--- config.mk ---
export PLATFORM = asap7
export DESIGN_NAME = flow_valve_sequencer
export DESIGN_NICKNAME = d
export VERILOG_FILES = /design/src/rtl/flow_valve_sequencer.sv
export SDC_FILE = /design/constraint.sdc
export NUM_CORES = 1
export LEC_CHECK = 0
export BUFFER_PORTS_ARGS = -buffer_cell BUFx2_ASAP7_75t_R
export CORE_UTILIZATION = 36
export CORNER = TC
export CTS_BUF_LIST = BUFx4_ASAP7_75t_R BUFx8_ASAP7_75t_R BUFx16f_ASAP7_75t_R
export DETAILED_ROUTE_END_ITERATION = 10
export GPL_ROUTABILITY_DRIVEN = 0
export GPL_TIMING_DRIVEN = 0
export REMOVE_ABC_BUFFERS = 1
export SYNTH_ARGS = -nofsm -noshare
export SYNTH_HDL_FRONTEND = slang
export SYNTH_SLANG_ARGS = --single-unit
--- constraint.sdc ---
# times in ps, capacitances in fF
create_clock -name clk -period 275 [get_ports clk]
set_input_delay 41.25 -clock clk [delete_from_list [all_inputs] [get_ports clk]]
set_output_delay 41.25 -clock clk [all_outputs]
set_load 1 [all_outputs]
--- src/rtl/flow_valve_sequencer.sv ---
// Reservoir inlet valve sequencer: moves one valve at a time toward the level
// controller's demand, confirms each move by acknowledge, and latches actuator faults.
module flow_valve_sequencer #(
    parameter int STAGGER     = 16,
    parameter int ACK_TIMEOUT = 255,
    parameter int CNT_W       = 8
) (
    input  logic       clk,
    input  logic       reset,
    input  logic       req_fr1,
    input  logic       req_fr2,
    input  logic       req_fr3,
    input  logic       req_dfr,
    input  logic [3:0] valve_ack,
    input  logic       clr_fault,
    output logic [3:0] valve_open,
    output logic       busy,
    output logic       fault,
    output logic [1:0] fault_valve
);

    typedef enum logic [2:0] {
        ST_IDLE       = 3'd0,
        ST_WAIT_OPEN  = 3'd1,
        ST_WAIT_CLOSE = 3'd2,
        ST_SETTLE     = 3'd3,
        ST_FAULT      = 3'd4
    } state_t;

    localparam logic [CNT_W-1:0] ACK_LAST    = CNT_W'(ACK_TIMEOUT - 1);
    localparam logic [CNT_W-1:0] SETTLE_LAST = CNT_W'(STAGGER - 1);
    localparam logic [CNT_W-1:0] CNT_ONE     = CNT_W'(1);
    localparam logic [CNT_W-1:0] CNT_ZERO    = CNT_W'(0);

    state_t           state_r;
    logic [CNT_W-1:0] cnt_r;
    logic [1:0]       idx_r;
    logic [3:0]       target_s;
    logic [3:0]       drift_s;
    logic [3:0]       close_s;
    logic [3:0]       open_s;
    logic             ack_match_s;

    function automatic logic [1:0] lowest_idx(input logic [3:0] v);
        logic [1:0] idx;
        idx = 2'd0;
        for (int i = 3; i >= 0; i--) begin
            if (v[i]) idx = i[1:0];
        end
        return idx;
    endfunction

    function automatic logic [1:0] highest_idx(input logic [3:0] v);
        logic [1:0] idx;
        idx = 2'd0;
        for (int i = 0; i < 4; i++) begin
            if (v[i]) idx = i[1:0];
        end
        return idx;
    endfunction

    // Demand decode and handshake match for the valve currently being moved.
    always_comb begin
        target_s    = {req_dfr, req_fr3, req_fr2, req_fr1};
        drift_s     = valve_ack ^ valve_open;
        close_s     = valve_open & ~target_s;
        open_s      = ~valve_open & target_s;
        ack_match_s = (valve_ack[idx_r] == valve_open[idx_r]);
        busy        = (state_r != ST_IDLE) || (target_s != valve_open);
    end

    // Sequencer FSM with registered valve commands and fault reporting.
    always_ff @(posedge clk or negedge reset) begin
        if (!reset) begin
            state_r     <= ST_IDLE;
            cnt_r       <= CNT_ZERO;
            idx_r       <= 2'd0;
            valve_open  <= 4'b0000;
            fault       <= 1'b0;
            fault_valve <= 2'd0;
        end else begin
            case (state_r)
                ST_IDLE: begin
                    cnt_r <= CNT_ZERO;
                    if (|drift_s) begin
                        state_r     <= ST_FAULT;
                        valve_open  <= 4'b0000;
                        fault       <= 1'b1;
                        fault_valve <= lowest_idx(drift_s);
                    end else if (|close_s) begin
                        idx_r                         <= highest_idx(close_s);
                        valve_open[highest_idx(close_s)] <= 1'b0;
                        state_r                       <= ST_WAIT_CLOSE;
                    end else if (|open_s) begin
                        idx_r                        <= lowest_idx(open_s);
                        valve_open[lowest_idx(open_s)] <= 1'b1;
                        state_r                      <= ST_WAIT_OPEN;
                    end else begin
                        state_r <= ST_IDLE;
                    end
                end
                ST_WAIT_OPEN, ST_WAIT_CLOSE: begin
                    if (ack_match_s) begin
                        cnt_r   <= CNT_ZERO;
                        state_r <= (state_r == ST_WAIT_OPEN) ? ST_SETTLE : ST_IDLE;
                    end else if (cnt_r == ACK_LAST) begin
                        cnt_r       <= CNT_ZERO;
                        state_r     <= ST_FAULT;
                        valve_open  <= 4'b0000;
                        fault       <= 1'b1;
                        fault_valve <= idx_r;
                    end else begin
                        cnt_r <= cnt_r + CNT_ONE;
                    end
                end
                ST_SETTLE: begin
                    if (cnt_r == SETTLE_LAST) begin
                        cnt_r   <= CNT_ZERO;
                        state_r <= ST_IDLE;
                    end else begin
                        cnt_r <= cnt_r + CNT_ONE;
                    end
                end
                ST_FAULT: begin
                    cnt_r      <= CNT_ZERO;
                    valve_open <= 4'b0000;
                    if (clr_fault) begin
                        state_r     <= ST_IDLE;
                        fault       <= 1'b0;
                        fault_valve <= 2'd0;
                    end else begin
                        state_r <= ST_FAULT;
                    end
                end
                default: begin
                    state_r    <= ST_IDLE;
                    cnt_r      <= CNT_ZERO;
                    valve_open <= 4'b0000;
                end
            endcase
        end
    end

endmodule

* Yosys cells after proc, flatten, opt, wreduce, memory -nomap -nowiden
Index checks and enable logic that the tools add are counted.
** Operators by class
- Add/sub/neg operators :: 1
- Magnitude comparators :: 5
- Eq/ne operators :: 15
- Multiplexer cells :: 56
- Bitwise logic cells :: 10
- Reductions and logical operators :: 15
** Operator list (number)
- 2-bit 2-to-1 mux :: 24
- 8-bit 2-to-1 mux :: 3
- 4-bit 2-to-1 mux :: 5
- 8-bit case mux with 2 select lines :: 1
- 3-bit 2-to-1 mux :: 5
- 4-bit AND :: 3
- 4-bit NOT :: 3
- 3-bit case mux with 4 select lines :: 1
- 4-bit case mux with 3 select lines :: 1
- 4-bit OR reduction :: 3
- 1-bit 2-to-1 mux :: 10
- 2-bit inequality test (second input constant) :: 5
- 2-bit by 3-bit less-than comparator with 1-bit output (second input constant) :: 3
- 8-bit by 1-bit adder with 8-bit output (second input constant) :: 1
- 8-bit by 4-bit equality test with 1-bit output (second input constant) :: 1
- 8-bit equality test (second input constant) :: 1
- 3-bit by 2-bit equality test with 1-bit output (second input constant) :: 2
- 2-bit case mux with 3 select lines :: 1
- 3-bit nonzero test :: 2
- 5-bit AND reduction :: 1
- 1-bit binary-select mux with 2-bit select :: 2
- 1-bit demux with 2-bit select :: 2
- 2-bit by 1-bit greater-or-equal comparator with 1-bit output (second input constant) :: 2
- 4-bit inequality test :: 1
- other kinds (17) :: 19
** Storage, ports and cells
- Register bits after elaboration :: 20
- Bits of input ports :: 11
- Output and inout bits :: 8
- Word-level logic and storage cells :: 108

* Longest topological paths before layout
Gate-level depths: netlist of run 1.
- Word-level depth :: 19
- Depth in mapped cells :: 8
- Mapped depth without buffers :: 6

* Worst setup path after synthesis of run 1
No wires, ideal clock.
- Path kind :: register to register
- Start point :: reg valve_open[3]
- End point :: reg valve_open[0]
- Data arrival time :: 285.0 ps
- Required time :: 256.3 ps
- Path slack :: -28.8 ps
- Stages on the path, launching flop included :: 8
- Buffers on the path :: 1
- Cells stage by stage :: DFFASRHQNx1 > XOR2x2 > AND5x2 > NAND3x1 > AND4x1 > BUFx6f > AND3x1 > AO21x2
** Between the ends
- Word-level cells in the longest chain between the ends :: 19
- Elaborated cells between the ends (all ways) :: 42
- Classes of those cells :: 4 x order compare; 3 x eq/ne; 22 x mux; 7 x bitwise; 6 x reduce/logical
** RTL lines
- start, declared :: line 16 : output logic [3:0] valve_open,
- start signal, assigned :: line 78 : valve_open <= 4'b0000;
- start signal, assigned :: line 87 : valve_open <= 4'b0000;
- start signal, assigned by index :: line 92 : valve_open[highest_idx(close_s)] <= 1'b0;
- 4-bit NOT :: line 67 : open_s = ~valve_open & target_s;
- 4-bit AND :: line 67
- 2-bit 2-to-1 mux (4 in series) :: line 48 : if (v[i]) idx = i[1:0];
- 2-bit 2-to-1 mux :: line 94 : end else if (|open_s) begin
- 2-bit 2-to-1 mux :: line 90 : end else if (|close_s) begin
- 2-bit 2-to-1 mux :: line 85 : if (|drift_s) begin
- 2-bit 2-to-1 mux :: line 82 : case (state_r)
- 2-bit by 3-bit less-than comparator with 1-bit output (implied by the code) or 2-bit by 1-bit greater-or-equal comparator with 1-bit output (tied branches) :: line 96 : valve_open[lowest_idx(open_s)] <= 1'b1;
- 1-bit logical AND (implied by the code) :: line 96
- 1-bit 2-to-1 mux (implied by the code) :: line 96
- 1-bit demux with 2-bit select :: line 96
- 4-bit OR (no line)
- 4-bit 2-to-1 mux :: line 94
- 4-bit 2-to-1 mux :: line 90
- 4-bit 2-to-1 mux :: line 85
- 4-bit case mux with 3 select lines :: line 82
Parallel ways exist; a longest one is shown, timed or not. The select of a mux whose other input is x is not followed.
A chain may end at the register's enable or synchronous reset.

* Worst setup path in the final report of run 1
- Start point :: reg valve_open[3]
- End point :: out busy
** Between the ends
- Word-level cells in the longest chain between the ends :: 2
** RTL lines
- 4-bit inequality test :: line 69 : busy = (state_r != ST_IDLE) || (target_s != valve_open);
- 1-bit logical OR :: line 69
- end, declared :: line 17 : output logic busy,
Every way passes these cells.

==> out/results.txt, run 1 <==
status - complete, but fails checks
failing checks - setup timing
antenna viol nets, final - 0
final hold violation count - 0
First-pass DRT Iterations - 3
Slew Limit Fails - 0
Clock Tree Root - BUFx4
all-layer global routing usage - 6.18%
clock skew - 2.72 ps
Worst Reg2Reg Path Length in Cells - 7
Pleak - 26.4 nW
most common cell after layout, fill and taps aside - BUFx3
Diodes inserted - 0
unrepaired setup endpoints after global routing - yes
Place WS - -61.8 ps
reg2reg end - valve_open[0]$_DFFE_PN0P_
maximum VDD drop - 0.00220 V
clk buf depth - 2
Hold Crit Class - in -> async
cell area after synthesis - 22.1 um2
initial core utilization - 37.5%
largest net degree at the start of global routing - 21
Core Box Area - 58.8 um2
crit end category - output port
fin nets - 250
filler instances - 315
first-pass GRT wire length - 788 um
Distinct cells, synth - 37
Max Freq - 3250 MHz
total number of yosys warnings - 1
worst r2r src - valve_open[3]$_DFFE_PN0P_
fin worst setup slack - -33.0 ps
Final period util - 112%
Buffers on Ports - 18
CP Max Fanout - 5
slew margin rel. - 71.1%
Cell Count, Final, Fillers Out - 294
Slew @ Worst Pin - 92.5 ps
drt wl/cell - 1.54 um
Syn Area/Cell - 0.132 um2
via count - 1818
Crit Path Class - reg -> out
CTS tree - built
row count - 28
final hold slack - 10.7 ps
Clock transition at path regs - 24 ps
Clk Latency, worst-skew pair - 53 ps
crit path time final - 308 ps
HPWL after DPL - 307 um
Area Growth Syn to Fin - 33.7%
Yosys reg bits - 20
H-tree depth - 1
die height - 9.83 um
crit path DAT - 267 ps
Remaining DRCs - 0
Max Cap Violations - 0
Num CTS Buffers - 3
final design utilization - 50.2%
Die Span X - 9.83 um
CP Data Required Time - 234 ps
Synth Flop Type - DFFASRHQNx1
Mapped Cells - 167
vias in the first global route - 1716
Vias per Instance - 6.18
Final setup viols - 19
initial DRC count - 50
Setup crit start kind - flop
Clock Sinks - 20
DIE AREA - 96.6 um2
Pwr Density - 6720 nW/um2
grt ovf - 0
total power - 198 uW
Post-Route WL - 452 um
FF-to-FF setup slack - -19 ps
Placed Cells incl. Taps - 251
register area share after synthesis - 34.4%
fraction of registers with async set/reset - 100%
I/O pins - 19
commonest non-fill, non-tap cells in the layout - 32 x BUFx3, 20 x DFFASRHQNx1, 20 x TIEHIx1
share of post-route cells with drive strength above 1 - 43.7%
cells in the mapped netlist, types with 2 or more instances:
| cell type | number | area share [%] |
|---|---|---|
| NOR3x1 | 3 | 2.2 |
| AND5x1 | 2 | 1.1 |
| OA211x2 | 2 | 1.1 |
| BUFx3 | 3 | 1.2 |
| NOR2x1 | 6 | 2.4 |
| BUFx6f | 2 | 1.3 |
| XOR2x2 | 8 | 5.8 |
| AND2x2 | 6 | 2.4 |
| AO21x1 | 12 | 4.8 |
| INVx1 | 21 | 4.2 |
| OR3x1 | 8 | 3.2 |
| AO21x2 | 2 | 0.93 |
| XNOR2x2 | 2 | 1.5 |
| DFFASRHQNx1 | 20 | 34 |
| NAND3x1 | 2 | 1.5 |
| OA21x2 | 8 | 3.7 |
| OAI21x1 | 2 | 1.1 |
| AOI21x1 | 3 | 1.6 |
| AO32x1 | 3 | 1.6 |
| OR2x2 | 5 | 2.0 |
| AND4x1 | 2 | 0.93 |
| AND3x1 | 12 | 4.8 |
| OR4x1 | 3 | 1.4 |
| NAND2x1 | 14 | 5.6 |
| BUFx2 | 3 | 0.99 |
| OR5x1 | 2 | 1.1 |
repair_timing:
item	in CTS	in global routing
hold endpoints to repair	19	0
setup buffers	35	3
resized for setup	11	1
pin swaps	21	8
hold buffers	1	0
endpoints found under the setup margin	21	21
flip-flops by register name (all words and copies together), names as in the netlist:
register,cells
fault_valve,2
cnt_r,8
valve_open,4
state_r,3
fault,1
idx_r,2
critical path, stage by stage, from the launching register on:
cell         delay, ps
DFFASRHQNx1         77
OA222x2             47
AND2x4              22
NAND2x2              9
OR4x1               38
BUFx3               20
layout make-up:
| type | instances | area (um2) | share of cell area, % |
|---|---|---|---|
| multi-input cells | 116 | 12.9 | 43.9 |
| flip-flops and latches | 20 | 7.58 | 25.7 |
| repair buffers | 57 | 5.13 | 17.4 |
| well taps | 56 | 1.63 | 5.54 |
| inverters | 21 | 0.948 | 3.21 |
| tie cells | 20 | 0.875 | 2.97 |
| clock buffers | 3 | 0.306 | 1.04 |
| clock inverters | 1 | 0.0729 | 0.247 |
stage by stage:
step	cell area [um2]	setup TNS, ps
after floorplan	22.0	-172
after global placement	24.9	-622
after detailed placement	24.9	-634
after CTS	29.2	-207
after global routing	29.5	-316
final	29.5	-192
routing by layer:
layer | up-vias | part of all wire, % | GRT usage (%) | routed length, um
M1 | 703 | - | - | -
M2 | 1000 | 39 | 14.8 | 178
M3 | 98 | 48 | 11.9 | 216
M4 | 17 | 8.6 | 0.874 | 39
M5 | 0 | 4.0 | 2.60 | 18
M6 | 0 | 0 | 0 | 0
M7 | - | 0 | 0 | 0
power by group:
group | internal, mW | switching [mW]
clock network | 0.0214 | 0.0299
registers | 0.0628 | 0.00489
logic | 0.0381 | 0.0412
total | 0.122 | 0.0759
cell families after synthesis:
family          share of synthesized area, %
simple gates                            30.1
compound gates                          19.8
buf+inv                                 8.20
flops                                   34.4
xor+xnor                                7.27
other cells                            0.198
worst max path at each step:
stage                              start                        end  slack [ps]  depth (start not counted)
5_1_grt        valve_open[3]$_DFFE_PN0P_                       busy         -38                          5
3_5_place_dp   valve_open[1]$_DFFE_PN0P_  valve_open[0]$_DFFE_PN0P_         -62                          6
3_3_place_gp   valve_open[1]$_DFFE_PN0P_  valve_open[0]$_DFFE_PN0P_         -63                          6
4_1_cts        valve_open[3]$_DFFE_PN0P_                       busy         -32                          5
2_1_floorplan  valve_open[1]$_DFFE_PN0P_  valve_open[0]$_DFFE_PN0P_         -38                          6
6_report       valve_open[3]$_DFFE_PN0P_                       busy         -33                          5
(Power assumes the default switching activity.)
==> run 2, diff against run 1 <==
--- a/config.mk
+++ b/config.mk
@@ -6,12 +6,13 @@
 export NUM_CORES = 1
 export LEC_CHECK = 0
 export BUFFER_PORTS_ARGS = -buffer_cell BUFx2_ASAP7_75t_R
-export CORE_UTILIZATION = 36
+export CORE_UTILIZATION = 40
 export CORNER = TC
 export CTS_BUF_LIST = BUFx4_ASAP7_75t_R BUFx8_ASAP7_75t_R BUFx16f_ASAP7_75t_R
 export DETAILED_ROUTE_END_ITERATION = 10
 export GPL_ROUTABILITY_DRIVEN = 0
 export GPL_TIMING_DRIVEN = 0
+export MAX_ROUTING_LAYER = M5
 export REMOVE_ABC_BUFFERS = 1
 export SYNTH_ARGS = -nofsm -noshare
 export SYNTH_HDL_FRONTEND = slang
==> out/results.txt, run 2 (synthesis gave the netlist of run 1 again) <==
fin worst setup slack - -34.6 ps (was -33.0 ps)
crit path time final - 310 ps (was 308 ps)
DIE AREA - 88.8 um2 (was 96.6 um2)
crit end category - output port (unchanged)
all-layer global routing usage - 8.21% (was 6.18%)
Clock Sinks - 20 (unchanged)
Max Cap Violations - 0 (unchanged)
Crit Path Class - reg -> out (unchanged)
initial core utilization - 40.9% (was 37.5%)
maximum VDD drop - 0.00189 V (was 0.00220 V)
Final period util - 113% (was 112%)
H-tree depth - 1 (unchanged)
Clock transition at path regs - 25 ps (was 24 ps)
max FFs per register - 8 (unchanged)
grt ovf - 0 (unchanged)
Clock power frac - 26.7% (was 25.9%)
Remaining DRCs - 0 (unchanged)
clk buf depth - 2 (unchanged)
Reg with most FFs - cnt_r (unchanged)
Hold Crit Class - in -> async (unchanged)
fin nets - 242 (was 250)
Sw Share - 39.2% (was 38.3%)
Die Span X - 9.43 um (was 9.83 um)
failing checks - setup timing (unchanged)
Clock Tree Root - BUFx4 (unchanged)
Max Freq - 3230 MHz (was 3250 MHz)
First-pass DRT Iterations - 3 (unchanged)
I/O pins - 19 (unchanged)
FF-to-FF setup slack - -30 ps (was -19 ps)
unrepaired setup endpoints after global routing - yes (unchanged)
first-pass GRT wire length - 723 um (was 788 um)
crit path DAT - 268 ps (was 267 ps)
Slew Limit Fails - 0 (unchanged)
Area Growth Syn to Fin - 29.2% (was 33.7%)
setup TNS - -300 ps (was -192 ps)
die height - 9.43 um (was 9.83 um)
clock skew - 2.69 ps (was 2.72 ps)
Setup crit start kind - flop (unchanged)
most common cell after layout, fill and taps aside - BUFx3 (unchanged)
Placed Cells incl. Taps - 249 (was 251)
reg2reg end - valve_open[3]$_DFFE_PN0P_ (was valve_open[0]$_DFFE_PN0P_)
Cell Count, Final, Fillers Out - 284 (was 294)
final hold violation count - 0 (unchanged)
Worst Reg2Reg Path Length in Cells - 8 (was 7)
P_int - 118 uW (was 122 uW)
Diodes inserted - 0 (unchanged)
share of post-route cells with drive strength above 1 - 42.2% (was 43.7%)
vias in the first global route - 1615 (was 1716)
Buffers on Ports - 18 (unchanged)
initial DRC count - 20 (was 50)
largest registers - cnt_r (8), valve_open (4), state_r (3) (unchanged)
HPWL after DPL - 312 um (was 307 um)
worst r2r src - valve_open[3]$_DFFE_PN0P_ (unchanged)
Slew @ Worst Pin - 91.9 ps (was 92.5 ps)
share of power burned in registers - 38.1% (was 34.1%)
antenna viol nets, final - 0 (unchanged)
slew margin rel. - 71.3% (was 71.1%)
Final setup viols - 20 (was 19)
drt wl/cell - 1.59 um (was 1.54 um)
CP Data Required Time - 234 ps (about the same)
status - complete, but fails checks (unchanged)
CP Max Fanout - 5 (unchanged)
sw power - 75.9 uW (about the same)
Post-Route WL - 452 um (unchanged)
Gate power share - 35.2% (was 40.0%)
via count - 1751 (was 1818)
Vias per Instance - 6.17 (was 6.18)
largest net degree at the start of global routing - 21 (unchanged)
final hold slack - 11.6 ps (was 10.7 ps)
row count - 27 (was 28)
Clk Latency, worst-skew pair - 53 ps (about the same)
Num CTS Buffers - 3 (unchanged)
Pwr Density - 6790 nW/um2 (was 6720 nW/um2)
Core Box Area - 53.9 um2 (was 58.8 um2)
commonest non-fill, non-tap cells in the layout - 28 x BUFx3, 20 x DFFASRHQNx1, 20 x TIEHIx1 (was 32 x BUFx3, 20 x DFFASRHQNx1, 20 x TIEHIx1)
Pleak - 24.2 nW (was 26.4 nW)
CTS tree - built (unchanged)
[run 2: changes by cell type in the layout (fill, tap and decap cells not counted), sizes merged]
cell	previous run	this run
BUF	60	52
[run 2: how the worst max path moves through the flow]
| stage | start | endpoint | depth (start not counted) |
|---|---|---|---|
| finish | valve_open[3]$_DFFE_PN0P_ | busy | 5 |
| CTS | valve_open[3]$_DFFE_PN0P_ | busy | 5 |
| detailed placement | valve_open[1]$_DFFE_PN0P_ | valve_open[0]$_DFFE_PN0P_ | 6 |
| global placement | valve_open[1]$_DFFE_PN0P_ | valve_open[0]$_DFFE_PN0P_ | 6 |
| floorplan | valve_open[1]$_DFFE_PN0P_ | valve_open[0]$_DFFE_PN0P_ | 6 |
| global route | valve_open[3]$_DFFE_PN0P_ | busy | 5 |
[run 2: per-layer routing]
metal	vias to the layer above	track usage, %	wire length (um)
M6	0	-	0
M5	0	1.95	10
M4	11	1.07	19
M7	-	-	0
M2	992	13.6	181
M1	687	-	-
M3	61	13.7	242
[run 2: stage by stage]
stage / util (%) / setup WS [ps] / instance area (um2) / power, mW
after floorplan: - / -38.5 / 22.0 / 0.123
after global placement: 46.1 / -65.0 / 24.9 / 0.135
after detailed placement: 46.1 / -67.5 / 24.9 / 0.137
after CTS: 51.2 / -40.0 / 27.6 / 0.191
after global routing: 52.9 / -42.1 / 28.5 / 0.201
final: 52.9 / -34.6 / 28.5 / 0.194
[run 2: power groups by stage]
stage                     Combinational, mW  Clock (mW)  Sequential (mW)
final                                0.0681      0.0518           0.0738
after global placement               0.0599           0           0.0754
after detailed placement             0.0607           0           0.0758
after floorplan                      0.0486           0           0.0739
after global routing                 0.0715      0.0548           0.0743
after CTS                            0.0652      0.0524           0.0738
[run 2: layout make-up]
class                   count  area [um2]
clock buffers               3       0.306
clock inverters             1      0.0729
fillers                   295        25.4
inverters                  21       0.948
multi-input cells         116        12.9
flip-flops and latches     20        7.58
well taps                  54        1.57
tie cells                  20       0.875
repair buffers             49        4.20
[run 2: worst max-delay path: stages (launching register included)]
cell	delay (ps)
DFFASRHQNx1	79
OA222x2	48
AND2x4	22
NAND2x2	9
OR4x1	37
BUFx3	20
[run 2: timing repair]
item                                   4_1_cts  5_1_grt
pin swaps                                   18       12
gates resized for setup                      6        4
hold buffers                                 1        0
endpoints found under the hold margin       20        0
setup buffers                               22        8
setup endpoints to repair                   21       21
==> run 3, diff against run 2 <==
--- a/config.mk
+++ b/config.mk
@@ -13,7 +13,6 @@
 export GPL_ROUTABILITY_DRIVEN = 0
 export GPL_TIMING_DRIVEN = 0
 export MAX_ROUTING_LAYER = M5
-export REMOVE_ABC_BUFFERS = 1
 export SYNTH_ARGS = -nofsm -noshare
 export SYNTH_HDL_FRONTEND = slang
 export SYNTH_SLANG_ARGS = --single-unit
==> out/results.txt, run 3 (synthesis gave the netlist of run 1 again) <==
clk buf depth - 2 (unchanged)
Placed Cells incl. Taps - 258 (was 249)
slowest stage delay, CP - 64 ps (was 79 ps)
fin worst setup slack - -29.8 ps (was -34.6 ps)
slew margin rel. - 71.8% (was 71.3%)
crit path to - valve_open[0]$_DFFE_PN0P_ (was busy)
I/O pins - 19 (unchanged)
failing checks - setup timing (unchanged)
Diodes inserted - 0 (unchanged)
Gate power share - 41.1% (was 35.2%)
Clock power frac - 25.6% (was 26.7%)
initial DRC count - 36 (was 20)
Worst Reg2Reg Path Length in Cells - 9 (was 8)
vias in the first global route - 1634 (was 1615)
CP Data Required Time - 314 ps (was 234 ps)
row count - 27 (unchanged)
die height - 9.43 um (unchanged)
crit path time final - 305 ps (was 310 ps)
Crit path depth - 9 (was 5)
CP Max Fanout - 7 (was 5)
drt wl/cell - 1.60 um (was 1.59 um)
Hold Crit Class - in -> async (unchanged)
Max Cap Violations - 0 (unchanged)
sw power - 77.0 uW (was 75.9 uW)
Num CTS Buffers - 3 (unchanged)
CP max-delay cell - DFFASRHQNx1 (unchanged)
total power - 200 uW (was 194 uW)
cells along the critical path - BUFx6f -> OA222x2 -> BUFx3 -> AND3x2 -> NAND3x1 -> AND4x1 -> BUFx6f -> AND3x1 -> AO21x2 (was OA222x2 -> AND2x4 -> NAND2x2 -> OR4x1 -> BUFx3)
Remaining DRCs - 0 (unchanged)
Area Growth Syn to Fin - 35.8% (was 29.2%)
Crit Path Class - reg -> reg (was reg -> out)
max FFs per register - 8 (unchanged)
antenna viol nets, final - 0 (unchanged)
unrepaired setup endpoints after global routing - yes (unchanged)
initial core utilization - 40.9% (unchanged)
Slew Limit Fails - 0 (unchanged)
Clk Latency, worst-skew pair - 53 ps (about the same)
Final period util - 111% (was 113%)
DIE AREA - 88.8 um2 (unchanged)
largest net degree at the start of global routing - 21 (unchanged)
delay-heaviest family, CP - simple AND/OR/NAND/NOR gates (was flip-flops)
maximum VDD drop - 0.00185 V (was 0.00189 V)
Buf/Inv on CP - 3 (was 1)
Vias per Instance - 6.02 (was 6.17)
via count - 1799 (was 1751)
Buffers on Ports - 18 (unchanged)
Pwr Density - 6690 nW/um2 (was 6790 nW/um2)
crit path DAT - 344 ps (was 268 ps)
Clock Tree Root - BUFx4 (unchanged)
share of post-route cells with drive strength above 1 - 46.1% (was 42.2%)
reg2reg end - valve_open[0]$_DFFE_PN0P_ (was valve_open[3]$_DFFE_PN0P_)
HPWL after DPL - 320 um (was 312 um)
commonest non-fill, non-tap cells in the layout - 37 x BUFx3, 20 x BUFx2, 20 x DFFASRHQNx1, 20 x TIEHIx1, 19 x INVx1 (was 28 x BUFx3, 20 x DFFASRHQNx1, 20 x TIEHIx1)
Clock transition at path regs - 24 ps (was 25 ps)
grt ovf - 0 (unchanged)
status - complete, but fails checks (unchanged)
all-layer global routing usage - 8.76% (was 8.21%)
P_int - 123 uW (was 118 uW)
worst r2r src - valve_open[2]$_DFFE_PN0P_ (was valve_open[3]$_DFFE_PN0P_)
Max Freq - 3280 MHz (was 3230 MHz)
Post-Route WL - 479 um (was 452 um)
crit path launch - valve_open[2]$_DFFE_PN0P_ (was valve_open[3]$_DFFE_PN0P_)
share of power burned in registers - 33.4% (was 38.1%)
final hold violation count - 0 (unchanged)
Reg with most FFs - cnt_r (unchanged)
most used cell, CP - BUFx6f
First-pass DRT Iterations - 3 (unchanged)
Pleak - 28.0 nW (was 24.2 nW)
first-pass GRT wire length - 760 um (was 723 um)
largest registers - cnt_r (8), valve_open (4), state_r (3) (unchanged)
most common cell after layout, fill and taps aside - BUFx3 (unchanged)
Core Box Area - 53.9 um2 (unchanged)
fin nets - 257 (was 242)
Setup crit start kind - flop (unchanged)
Sw Share - 38.4% (was 39.2%)
CTS tree - built (unchanged)
FF-to-FF setup slack - -30 ps (about the same)
Die Span X - 9.43 um (unchanged)
Cell Count, Final, Fillers Out - 299 (was 284)
crit end category - flop (was output port)
clock skew - 2.32 ps (was 2.69 ps)
Slew @ Worst Pin - 90.2 ps (was 91.9 ps)
H-tree depth - 1 (unchanged)
Clock Sinks - 20 (unchanged)
Final setup viols - 17 (was 20)
filler instances - 316 (was 295)
-- run 3: changes by cell type in the layout (fill, tap and decap cells not counted) --
cell,before,now
AND2x2,3,5
AND2x4,3,1
AND3x1,12,11
AND3x2,0,1
AND4x1,0,1
AND4x2,3,2
BUFx2,18,20
BUFx3,28,37
BUFx6f,3,7
NAND2x1,13,12
NAND2x2,1,2
-- run 3: area by class of cell --
cell class	instances	area (um2)	share of cell area [%]
tie	20	0.875	2.92
timing repair buffer	55	4.55	15.2
clock inverter	1	0.0729	0.243
buffer	9	1.17	3.89
inverter	21	0.948	3.16
tap	54	1.57	5.26
multi-input combinational	116	12.9	43.0
sequential	20	7.58	25.3
clock buffer	3	0.306	1.02
-- run 3: worst min-delay path by stage --
stage               cells after the start  slack (ps)                    endpoint
global placement                        1          57  fault_valve[0]$_DFFE_PN0P_
detailed placement                      1          57  fault_valve[0]$_DFFE_PN0P_
global route                            2          13  fault_valve[0]$_DFFE_PN0P_
finish                                  2          10  fault_valve[0]$_DFFE_PN0P_
CTS                                     2          12  fault_valve[0]$_DFFE_PN0P_
floorplan                               0          20          cnt_r[0]$_DFF_PN0_
-- run 3: power groups by stage --
stage	clock network (mW)	registers (mW)	logic, mW
finish	0.0513	0.0669	0.0823
global route	0.0545	0.0671	0.0857
CTS	0.0520	0.0679	0.0720
detailed placement	0	0.0697	0.0694
global placement	0	0.0696	0.0688
floorplan	0	0.0689	0.0568
-- run 3: through the flow --
stage                     worst slack [ps]  TNS, ps  hold slack (ps)  instance area, um2  utilization (%)
final                                -29.8     -223             10.0                30.0             55.6
after global placement               -35.7     -283             57.0                25.8             47.9
after floorplan                      -19.9    -70.0             20.1                22.9                -
after detailed placement             -36.9     -287             57.4                25.8             47.9
after CTS                            -30.6     -248             12.2                28.1             52.1
after global routing                 -37.0     -333             13.3                30.0             55.6
-- run 3: metal layers --
layer | track usage [%] | vias to the layer above | share of wire (%) | wire, um
M4 | 1.35 | 9 | 6.1 | 29
M1 | - | 717 | - | -
M3 | 14.3 | 89 | 52 | 249
M2 | 14.8 | 984 | 39 | 189
M5 | 2.00 | 0 | 2.3 | 11
M6 | - | 0 | 0 | 0
M7 | - | - | 0 | 0
-- run 3: what timing repair did --
action | CTS | global route
gates cloned | 1 | 0
setup endpoints to repair | 20 | 21
pin swaps | 13 | 16
hold endpoints to repair | 20 | 0
setup buffers | 17 | 18
hold buffers | 1 | 0
resized for setup | 8 | 6
